### src/rtl/cp0.sv
// Coprocessor-0: SR/Cause/EPC/PRId state, interrupt/exception request, mfc0/mtc0/eret.
// Optional BadVAddr register (reg 8) and BadVAddrIn port when CP0_BADVADDR_EN is defined.
module cp0 #(
   parameter logic [31:0] PRID_VALUE = 32'h2206_0007,
   parameter logic [31:0] HANDLER_PC = 32'h0000_4180
) (
   input  logic        clk,
   input  logic        reset,
   input  logic        en,
   input  logic [4:0]  CP0Add,
   input  logic [31:0] CP0In,
   output logic [31:0] CP0Out,
   input  logic [31:0] VPC,
   input  logic        BDIn,
   input  logic [4:0]  ExcCodeIn,
   input  logic [5:0]  HWInt,
   input  logic        EXLClr,
`ifdef CP0_BADVADDR_EN
   input  logic [31:0] BadVAddrIn,
`endif
   output logic [31:0] EPCOut,
   output logic [31:0] HandlerPC,
   output logic        Req
);

   logic [5:0]  im_reg;
   logic        exl_reg;
   logic        ie_reg;
   logic        bd_reg;
   logic [5:0]  ip_reg;
   logic [4:0]  exc_code_reg;
   logic [31:0] epc_reg;
`ifdef CP0_BADVADDR_EN
   logic [31:0] badvaddr_reg;
`endif

   logic        int_req;
   logic        exc_req;
   logic [31:0] pc_aligned;
   logic [31:0] epc_next;

   // Live HWInt (not IP) so an interrupt edge is taken in the same cycle.
   assign int_req    = (|(HWInt & im_reg)) & ie_reg & ~exl_reg;
   assign exc_req    = (ExcCodeIn != 5'd0) & ~exl_reg;
   assign Req        = int_req | exc_req;
   assign pc_aligned = VPC & ~32'd3;
   assign epc_next   = BDIn ? pc_aligned - 32'd4 : pc_aligned;
   assign EPCOut     = epc_reg;
   assign HandlerPC  = HANDLER_PC;

   always_ff @(posedge clk) begin
      if (reset) begin
         im_reg       <= '0;
         exl_reg      <= 1'b0;
         ie_reg       <= 1'b0;
         bd_reg       <= 1'b0;
         ip_reg       <= '0;
         exc_code_reg <= '0;
         epc_reg      <= '0;
`ifdef CP0_BADVADDR_EN
         badvaddr_reg <= '0;
`endif
      end else begin
         ip_reg <= HWInt;
         if (Req) begin
            exl_reg      <= 1'b1;
            bd_reg       <= BDIn;
            exc_code_reg <= int_req ? 5'd0 : ExcCodeIn;
            epc_reg      <= epc_next;
`ifdef CP0_BADVADDR_EN
            if (!int_req && (ExcCodeIn == 5'd4 || ExcCodeIn == 5'd5))
               badvaddr_reg <= BadVAddrIn;
`endif
         end else if (EXLClr) begin
            exl_reg <= 1'b0;
         end else if (en) begin
            if (CP0Add == 5'd12) begin
               im_reg  <= CP0In[15:10];
               exl_reg <= CP0In[1];
               ie_reg  <= CP0In[0];
            end else if (CP0Add == 5'd14) begin
               epc_reg <= CP0In;
            end
         end
      end
   end

   always_comb begin
      CP0Out = '0;
      case (CP0Add)
`ifdef CP0_BADVADDR_EN
         5'd8:    CP0Out = badvaddr_reg;
`endif
         5'd12:   CP0Out = {16'd0, im_reg, 8'd0, exl_reg, ie_reg};
         5'd13:   CP0Out = {bd_reg, 15'd0, ip_reg, 3'd0, exc_code_reg, 2'd0};
         5'd14:   CP0Out = epc_reg;
         5'd15:   CP0Out = PRID_VALUE;
         default: CP0Out = '0;
      endcase
   end

endmodule
### config.mk
export PLATFORM = ihp-sg13g2
export DESIGN_NAME = cp0
export DESIGN_NICKNAME = d
export VERILOG_FILES = /design/src/rtl/cp0.sv
export SDC_FILE = /design/constraint.sdc
export NUM_CORES = 1
export LEC_CHECK = 0
export BUFFER_PORTS_ARGS = -buffer_cell sg13g2_buf_2
export CELL_PAD_IN_SITES_DETAIL_PLACEMENT = 0
export CELL_PAD_IN_SITES_GLOBAL_PLACEMENT = 1
export CORE_MARGIN = 20
export CORE_UTILIZATION = 37
export DETAILED_ROUTE_END_ITERATION = 8
export PLACE_DENSITY = 0.82
export REMOVE_ABC_BUFFERS = 1
export SYNTH_ARGS = -nofsm -noshare
export SYNTH_HDL_FRONTEND = slang
export SYNTH_SLANG_ARGS = --single-unit
### constraint.sdc
create_clock -name clk -period 1.5 [get_ports clk]
set_input_delay 0.15 -clock clk [delete_from_list [all_inputs] [get_ports clk]]
set_output_delay 0.15 -clock clk [all_outputs]
set_load 0.02 [all_outputs]
[Yosys cells after proc, flatten, opt, wreduce, memory -nomap -nowiden]
Index checks and enable logic that the tools add are counted.
Word-level totals
  flip-flop bits (word level): 52
  input bits: 85
Operators by class
  $add $sub $neg: 1
  equality and inequality tests: 6
  multiplexer cells: 12
  bitwise gates (word level): 8
  reduce and logical (&&, ||, !) cells: 9
Operator list (number)
  $mux W32: 6
  $pmux W32 S4: 1
  $sub A32 B3 Y32 const B: 1
  $eq A5 B4 Y1 const B: 4
  $reduce_and A4 Y1: 2
  $and A6 B6 Y6: 1
  $reduce_bool A3 Y1: 2
  $reduce_or A6 Y1: 1
  $mux W5: 1
  $reduce_bool A5 Y1: 1
  $mux W1: 4
  $reduce_bool A2 Y1: 2
  $and A1 B1 Y1: 3
  $not A1 Y1: 3
  $ne A2 B1 Y1 const B: 1
  $ne A2 B2 Y1 const B: 1
  $reduce_and A2 Y1: 1
  $or A1 B1 Y1: 1

[Logic depth before layout (Yosys ltp)]
Gate-level depths: netlist (run 1).
  depth in word-level cells: 7
  gate-level depth with buffers: 8
  gate-level depth less buffers: 6

[Worst setup path after synthesis (run 1)]
Ideal clock, no wire load.
  path type: input to register
  from: in VPC[8]
  to: reg epc_reg[31], in the netlist EPCOut[31]
  setup time: 0.124 ns
  arrival: 1.090 ns
  required time: 1.376 ns
  path slack: 0.285 ns
  stages: 8
  cell sequence: or4_1 > buf_4 > or4_1 > buf_4 > buf_16 > nor4_2 > xnor2_1 > a21oi_1
On the way
  cells in the longest elaborated chain, start to end: 3
Ends and longest elaborated chain
  start, declared: line 13  | input logic [31:0] VPC,
  $sub A32 B3 Y32: line 47  | assign epc_next = BDIn ? pc_aligned - 32'd4 : pc_aligned;
  $mux W32: line 47
  $mux W32: line 65  | if (Req) begin
  end signal, assigned: line 69  | epc_reg <= epc_next;
  end signal, assigned: line 82  | epc_reg <= CP0In;
  end, declared: line 32  | logic [31:0] epc_reg;
No other way between the ends.
A chain may end at the register's enable or synchronous reset.

[Worst setup path after layout (run 1)]
  from: reg im_reg[3]
  to: out Req
On the way
  cells in the longest elaborated chain, start to end: 5
Ends and longest elaborated chain
  start, declared: line 26  | logic [5:0] im_reg;
  start signal, assigned: line 78  | im_reg <= CP0In[15:10];
  $and A6 B6 Y6: line 43  | assign int_req = (|(HWInt & im_reg)) & ie_reg & ~exl_reg;
  $reduce_or A6 Y1: line 43
  $and A1 B1 Y1 (2 in a row): line 43
  $or A1 B1 Y1: line 45  | assign Req = int_req | exc_req;
  end, declared: line 23  | output logic Req
No other way between the ends.

==> results of run 1 <==
[placed cells by master (no fill, tap or decap)]
cell,instances
buf_2,154
tiehi,55
dfrbpq_1,52
nor2_1,48
buf_1,46
mux2_1,37
a21oi_1,35
tielo,29
o21ai_1,27
nor3_1,22
nand2_1,19
inv_1,18
a22oi_1,15
and2_1,15
xnor2_1,15
nand2b_1,14
buf_4,13
nor4_2,11
nor2b_1,10
nor4_1,10
nand3_1,9
or2_1,8
and3_1,5
or3_1,5
or4_1,3
a221oi_1,3
xor2_1,3
nand3b_1,2
nand4_1,2
a21oi_2,1
nand2_2,1
a21o_1,1
[cell type report]
type	count	share of cell area
Multi-Input combinational cell	321	0.403
Sequential cell	52	0.294
Timing Repair Buffer	204	0.206
Tie cell	84	0.0703
Clock buffer	9	0.0151
Inverter	14	0.00878
Clock inverter	4	0.00251
[metrics by stage]
stage | util | cell area (µm²) | TNS, ps
finish | 0.502 | 8670 | 0
global route | 0.502 | 8670 | 0
CTS | 0.501 | 8650 | 0
detailed placement | 0.491 | 8480 | 0
global placement | 0.491 | 8480 | 0
floorplan | - | 6730 | -45950
[path summary, 6_finish.rpt]
check,from,endpoint,slack [ps],depth (start not counted)
min reg2reg,exc_code_reg[1],exc_code_reg[1],300,2
max reg2reg,im_reg[3],im_reg[0],190,10
min,HWInt[2],ip_reg[2],70,2
max,im_reg[3],Req,120,8
[power by group]
| group | total [mW] | internal, mW | switching [mW] |
|---|---|---|---|
| registers | 2.01 | 1.97 | 0.0428 |
| clock network | 0.552 | 0.230 | 0.322 |
| logic | 0.532 | 0.224 | 0.309 |
[layer usage]
layer | vias to the layer above | track usage
Metal2 | 1620 | 0.190
Metal1 | 1962 | -
Metal3 | 36 | 0.126
Metal5 | - | 0
Metal4 | 0 | 0.00191
[cell families (layout without fill, tap and decap cells)]
| kind of cell | count (synthesis) | in the layout | share of synthesized area |
|---|---|---|---|
| other | 2 | 84 | 0.00216 |
| xor gates and xnor gates | 18 | 18 | 0.0388 |
| AOI/OAI and AO/OA | 82 | 82 | 0.117 |
| and+or+nand+nor | 184 | 184 | 0.263 |
| muxes | 37 | 37 | 0.0997 |
| DFF | 52 | 52 | 0.378 |
| buffers and inverters | 82 | 231 | 0.101 |
[critical path, delay by kind of cell (launching register included)]
family / cells / cell delay (ps)
flip-flops: 1 / 200
AND/OR/NAND/NOR: 1 / 110
buffers and inverters: 5 / 500
AO/OA/AOI/OAI: 2 / 190
[repair_timing]
item,in CTS,in global routing
pin swaps,1,1
hold buffers,0,0
setup buffers,2,1
resized for setup,1,3
setup endpoints to repair,1,5
==> run_results.csv, run 1 <==
group,metric,value,unit
cells_and_area,multi_input_area,0.00350,mm²
placed_design,dp_hpwl,15.5,mm
floorplan,dieHeight,175,µm
setup_path,required,1350,ps
cells_and_area,area_growth_syn_to_layout,28.8,%
sta,holdWs,71.4,ps
global_routing,grt_usage,0.0776,
routing,wl_metal3,8.07,mm
cts,cts_tree,"built",
global_routing,antenna_found_initial,0,
global_routing,grt_max_degree,9,
logic_synthesis,synth_most_common_cell,"dfrbpq_1",
sta,maxSlewViolCount,0,
sta,fin_crit,1380,ps
cts,clock-sinks,52,
sta,finalCritPeriodShare,0.919,
setup_path,cp_max_fo,8,
cts,cts-root-buf,"buf_4",
routing,wl,17.9,mm
logic_synthesis,synth_seq_cells,52,
cells_and_area,seq_area,0.00255,mm²
logic_synthesis,synth_top_area_cell,"dfrbpq_1",
flow_run,cap_violations,0,
cts,numCtsBuffers,9,
sta,relSlewSlack,0.888,
routing,drt-metal2-wl,9.69,mm
logic_synthesis,yosys-top-cells-area,"dfrbpq_1, mux2_1, buf_1",
cts,clock_path_buffers,2,
sta,fmax,725,MHz
sta,worstMarginPinSlew,280,ps
logic_synthesis,ys_top_cells_by_count,"dfrbpq_1, buf_1, nor2_1, mux2_1, a21oi_1",
global_routing,grt_overflow,0,
pwr,power,3.10,mW
cells_and_area,n_antenna_cell,0,
logic_synthesis,syn_area,0.00674,mm²
pwr,power.density,357,mW/mm²
routing,wl_per_cell,26.1,µm
cts,clkLatencyLatePin,230,ps
cells_and_area,finalNetCount,771,
placed_design,place.gp.congestion,0.566,
sta,drv_fanout,0,
routing,drc,0,
routing,drtAntennaViolNets,0,
floorplan,core,0.0173,mm²
setup_path,cp_slowest_cell,"dfrbpq_1",
sta,setup_ws,122,ps
logic_synthesis,synth_top_area_share,0.378,
routing,routed.top_layer,"Metal4",
run_status,status,"completed",
cts,ctsHtreeMaxLevel,3,
placed_design,dp.cells,672,
routing,wl_metal4,177,µm
setup_path,path_cells,"a22oi_1 > nand3_1 > buf_4 > a21oi_2 > inv_1 > buf_2 > buf_4 > buf_2",
floorplan,dieArea,0.0306,mm²
logic_synthesis,yosys_warnings,1,
routing,num_vias,3618,
logic_synthesis,ys.flop_type,"dfrbpq_1",
setup_path,worst_setup_path_end_kind,"output pin",
floorplan,die_w,175,µm
hold_path,hold_path.class,"input pin to flop",
floorplan,io_pins,182,
logic_synthesis,yosysSeqAreaShare,0.378,
pwr,leakage,564,nW
routing,firstDrtPassIters,4,
sta,finalClockSkew,7.66,ps
pwr,vdd_drop_max,3.44,mV
cells_and_area,drive_gt1_frac,0.262,
sta,setup-violations-final,0,
cells_and_area,fill_cells,1090,
cells_and_area,largest_reg_flops,32,
setup_path,critPathKind,"flop to output pin",
setup_path,worstPathArrival,1230,ps
floorplan,row_count,34,
setup_path,critPathMaxStageDelay,200,ps
global_routing,grt_pass1_wl,26.7,mm
logic_synthesis,post_synth.cell_area_avg,14.7,µm²
sta,hold_viol_final,0,
global_routing,grt_pass1_vias,3834,
sta,rsz0062_at_grt,"no",
routing,vias_per_cell,5.26,
logic_synthesis,yosysUniqueCellTypes,32,
placed_design,dp_slack,107,ps
setup_path,start_kind,"flop",
placed_design,io_buffers,147,
cells_and_area,finalNonFillerCells,688,
floorplan,start_util,0.390,
routing,drt_iter0_markers,110,
cts,path_clk_slew,50,ps
floorplan,n_tap_cell,0,
logic_synthesis,synthCells,457,
Power figures use the tool's default switching activity.
==> run 2, diff against run 1 <==
- CORE_UTILIZATION: 37 -> 40
- PLACE_DENSITY: 0.82 -> 0.88
- clock period: 1.5 -> 1.62 ns (I/O delays scaled with it)
==> run 2 against run 1 <==
First-iteration DRC count increased by 35%. Die area decreased by 5.8%. Critical path depth fell by 1. Core utilization grew 3.1 points. Clock skew about the same. Total power down 7.5%. Worst hold slack gained 7.7 ps.
==> run_results.csv, run 2 (same netlist as run 1, synthesis figures left out) <==
group,metric,value,unit
cells_and_area,largest_reg_flops,32,
setup_path,required,1460,ps
routing,firstDrtPassIters,4,
sta,finalClockSkew,7.89,ps
placed_design,place.gp.congestion,0.581,
global_routing,grt_overflow,0,
routing,vias_per_cell,5.33,
cells_and_area,area_growth_syn_to_layout,27.9,%
setup_path,cp_common_cell,"buf_2",
global_routing,grt_usage,0.0829,
pwr,comb_power_share,0.170,
pwr,power,2.87,mW
cts,numCtsBuffers,9,
cells_and_area,finalInstanceArea,0.00861,mm²
cts,clock_path_buffers,2,
pwr,pwr-share-clk,0.178,
cells_and_area,drive_gt1_frac,0.257,
floorplan,dieArea,0.0288,mm²
pwr,p_sw,0.623,mW
pwr,power.density,333,mW/mm²
sta,setup_ws,153,ps
pwr,power.share.switching,0.217,
setup_path,start_kind,"flop",
cells_and_area,finish.utilization,0.533,
global_routing,grt_pass1_vias,3972,
cells_and_area,finalNonFillerCells,681,
sta,holdWs,79.1,ps
cts,hold_buffers,0,
setup_path,r2r_start,"im_reg[4]",
hold_path,hold_path.class,"input pin to flop",
floorplan,n_tap_cell,0,
sta,relSlewSlack,0.819,
routing,drt-metal2-wl,9.87,mm
setup_path,cp_slowest_cell,"dfrbpq_1",
cts,path_clk_slew,50,ps
cts,clock-sinks,52,
routing,drc,0,
floorplan,die_w,170,µm
pwr,leakage,496,nW
placed_design,dp_slack,106,ps
sta,maxSlewViolCount,0,
global_routing,antenna_found_initial,0,
routing,drt_iter0_markers,148,
floorplan,io_pins,182,
routing,wl_metal3,7.62,mm
cts,ctsHtreeMaxLevel,3,
floorplan,core,0.0162,mm²
sta,setup-violations-final,0,
setup_path,setup.worst_path.start,"im_reg[4]",
sta,hold_viol_final,0,
cts,cts-root-buf,"buf_4",
pwr,vdd_drop_max,7.11,mV
cells_and_area,layout_common_cells,"buf_2, tiehi, dfrbpq_1",
run_status,status,"completed",
routing,wl,17.7,mm
setup_path,critPathBufInv,4,
sta,worstMarginPinSlew,453,ps
flow_run,cap_violations,0,
placed_design,io_buffers,147,
setup_path,path_cells,"a22oi_1 > nand3_1 > a21oi_2 > inv_1 > buf_1 > buf_2 > buf_2",
sta,finalCritPeriodShare,0.906,
floorplan,row_count,33,
cells_and_area,final_common_cell,"buf_2",
setup_path,critPathTopFamily,"buffers and inverters",
routing,drtAntennaViolNets,0,
floorplan,start_util,0.417,
cts,cts_tree,"built",
setup_path,worst_setup_path_end_kind,"output pin",
pwr,seqPwrFrac,0.651,
hold_path,min-delay-start,"HWInt[2]",
setup_path,worstPathArrival,1310,ps
routing,num_vias,3631,
sta,drv_fanout,0,
pwr,p_int,2.24,mW
sta,fin_tns_setup,0,ps
routing,wl_metal4,234,µm
setup_path,cp_max_fo,8,
placed_design,dp_hpwl,15.3,mm
cells_and_area,n_antenna_cell,0,
routing,wl_per_cell,26.0,µm
setup_path,critPathMaxStageDelay,200,ps
cts,clkLatencyLatePin,240,ps
setup_path,critPathKind,"flop to output pin",
sta,fmax,681,MHz
placed_design,dp.cells,667,
floorplan,dieHeight,170,µm
global_routing,grt_max_degree,9,
sta,fin_crit,1470,ps
cells_and_area,finalNetCount,764,
global_routing,grt_pass1_wl,26.6,mm
placed_design,placed_area,0.00845,mm²
run 2: cell types whose count changed in the layout (fill, tap and decap cells not counted):
cell / previous run / this run
buf_1: 46 / 44
buf_2: 154 / 151
buf_4: 13 / 10
buf_8: 0 / 1
run 2: what timing repair did:
| item | CTS | global route |
|---|---|---|
| endpoints found under the setup margin | 1 | 1 |
| resized for setup | 0 | 2 |
| setup buffers | 1 | 0 |
| pin swaps | 1 | 1 |
run 2: metal layers:
layer / track usage / up-vias / share of wire
Metal1: - / 1944 / -
Metal5: 0 / - / 0
Metal3: 0.129 / 71 / 0.43
Metal4: 0.000638 / 0 / 0.013
Metal2: 0.212 / 1616 / 0.56
run 2: path summary, 6_finish.rpt:
check	slack [ps]	depth (start not counted)	to
max	150	7	Req
min	80	2	ip_reg[2]
max reg2reg	170	7	im_reg[3]
min reg2reg	300	2	exc_code_reg[2]
run 2: layout make-up:
cell class	instances	area, µm²
clock inverters	4	21.8
tie cells	84	610
flip-flops and latches	52	2550
inverters	14	76.2
repair buffers	197	1730
multi-input cells	321	3500
clock buffers	9	131
fillers	1010	7550
run 2: power groups by stage:
stage / Sequential [mW] / Combinational, mW / Clock [mW]
floorplan: 1.91 / 0.225 / 0
global placement: 1.89 / 0.473 / 0
detailed placement: 1.89 / 0.480 / 0
CTS: 1.87 / 0.483 / 0.532
global route: 1.87 / 0.537 / 0.573
finish: 1.87 / 0.487 / 0.512
==> run 3, diff against run 2 <==
- CORE_MARGIN: 20 -> unset
- CORE_UTILIZATION: 40 -> 41
- CTS_BUF_LIST: unset -> sg13g2_buf_8
- PLACE_DENSITY: 0.88 -> 0.9
==> run 3 against run 2 <==
Maximum frequency increased by 2.7%. Cell count is 0.59% lower. Sequential share of layout area down 0.14 points. Clock-buffer cell count unchanged.
==> run_results.csv, run 3 (same netlist as run 1, synthesis figures left out) <==
group,metric,value,unit
cells_and_area,n_antenna_cell,0,
global_routing,antenna_found_initial,0,
cells_and_area,finalNetCount,760,
sta,fmax,700,MHz
setup_path,worstPathArrival,1270,ps
pwr,p_int,2.45,mW
sta,setup_ws,191,ps
placed_design,dp_slack,138,ps
floorplan,n_tap_cell,0,
setup_path,worstReg2RegEnd,"im_reg[0]",
pwr,power,3.12,mW
hold_path,hold_path.class,"input pin to flop",
floorplan,core,0.0159,mm²
cells_and_area,finish.utilization,0.543,
setup_path,ff2ff_setup_slack,230,ps
pwr,leakage,487,nW
sta,worstMarginPinSlew,514,ps
pwr,p_sw,0.663,mW
floorplan,dieArea,0.0266,mm²
cts,cts_tree,"built",
cts,cts-root-buf,"buf_8",
global_routing,grt_usage,0.0864,
sta,hold_viol_final,0,
placed_design,place.gp.congestion,0.545,
sta,drv_fanout,0,
floorplan,row_count,33,
sta,setup-violations-final,0,
routing,wl_per_cell,25.9,µm
pwr,comb_power_share,0.157,
floorplan,start_util,0.423,
global_routing,grt_pass1_vias,3740,
hold_path,holdPathStages,2,
cts,ctsHtreeMaxLevel,3,
cts,clock-sinks,52,
cts,clock_path_buffers,2,
setup_path,cp_max_fo,8,
routing,drt_iter0_markers,178,
floorplan,die_w,163,µm
cells_and_area,largest_reg_flops,32,
setup_path,start_kind,"flop",
sta,fin_tns_setup,0,ps
routing,wl,17.5,mm
floorplan,io_pins,182,
cells_and_area,drive_gt1_frac,0.257,
cells_and_area,final_common_cell,"buf_2",
placed_design,io_buffers,147,
setup_path,critPathKind,"flop to output pin",
hold_path,hold-path-endpoint,"ip_reg[2]",
floorplan,dieHeight,163,µm
setup_path,reg2regPathDepth,6,
cts,clkLatencyLatePin,180,ps
cells_and_area,layout_common_cells,"buf_2, tiehi, dfrbpq_1",
sta,finalCritPeriodShare,0.882,
routing,num_vias,3620,
routing,drc,0,
cts,path_clk_slew,30,ps
global_routing,grt_pass1_wl,25.6,mm
placed_design,dp_hpwl,14.9,mm
sta,maxSlewViolCount,0,
cts,hold_buffers,0,
pwr,pwr-share-clk,0.242,
hold_path,min-delay-start,"HWInt[2]",
sta,finalClockSkew,4.08,ps
global_routing,grt_max_degree,9,
sta,relSlewSlack,0.795,
global_routing,grt_overflow,0,
setup_path,worst_setup_path_end_kind,"output pin",
run_status,status,"completed",
pwr,vdd_drop_max,7.05,mV
pwr,power.share.switching,0.213,
pwr,power.density,360,mW/mm²
routing,vias_per_cell,5.35,
flow_run,cap_violations,0,
cells_and_area,area_growth_syn_to_layout,28.5,%
setup_path,required,1460,ps
routing,firstDrtPassIters,4,
setup_path,r2r_start,"im_reg[3]",
routing,drtAntennaViolNets,0,
sta,fin_crit,1430,ps
cts,numCtsBuffers,9,
pwr,seqPwrFrac,0.601,
==> run 3: cell types whose count changed in the layout (fill, tap and decap cells not counted) <==
cell	change
buf_4	-10
buf_8	+9
buf_1	-4
a21oi_1	+1
a21oi_2	-1
buf_2	+1
==> run 3: metrics by stage <==
step	hold WS (ps)	instance area (µm²)	instances
2_1_floorplan	215	6730	471
3_3_place_gp	281	8410	663
3_5_place_dp	287	8410	663
4_1_cts	136	8650	676
5_1_grt	131	8650	677
6_report	146	8650	677
==> run 3: cell type report <==
class	instances	area (µm²)
multi-input cells	321	3490
fillers	969	7270
clock inverters	4	21.8
flip-flops and latches	52	2550
repair buffers	193	1690
inverters	14	76.2
tie cells	84	610
clock buffers	9	212
==> run 3: critical path, stage by stage (launching register included) <==
cell      delay, ps
dfrbpq_1        190
a22oi_1         100
nand3_1         170
a21oi_1         140
inv_1            70
buf_1           150
buf_2           150
buf_2           110
==> run 3: what timing repair did <==
| item | CTS | global route |
|---|---|---|
| endpoints found under the hold margin | 0 | 0 |
| setup buffers | 0 | 1 |
| endpoints found under the setup margin | 0 | 1 |
| resized for setup | 0 | 1 |
==> run 3: power groups by stage <==
stage / logic (mW) / registers (mW) / clock network, mW
after floorplan: 0.225 / 1.91 / 0
after global placement: 0.472 / 1.89 / 0
after detailed placement: 0.481 / 1.89 / 0
after CTS: 0.484 / 1.87 / 0.766
after global routing: 0.536 / 1.88 / 0.823
final: 0.489 / 1.87 / 0.754
==> run 3: how the worst max path moves through the flow <==
stage / start / endpoint / slack, ps / depth (start not counted)
3_5_place_dp: VPC[8] / EPCOut[22] / 140 / 7
2_1_floorplan: CP0Add[4] / EPCOut[17] / -1290 / 5
4_1_cts: im_reg[3] / Req / 90 / 7
5_1_grt: im_reg[3] / Req / -2 / 7
3_3_place_gp: CP0Add[4] / CP0Out[27] / 160 / 7
6_report: im_reg[3] / Req / 190 / 7
==> run 3: metal layers <==
| layer | track usage | wire length [µm] | share of wire | vias up |
|---|---|---|---|---|
| Metal4 | 0.00121 | 333 | 0.019 | 0 |
| Metal2 | 0.221 | 9640 | 0.55 | 1638 |
| Metal1 | - | - | - | 1936 |
| Metal3 | 0.133 | 7550 | 0.43 | 46 |
| Metal5 | 0 | 0 | 0 | - |
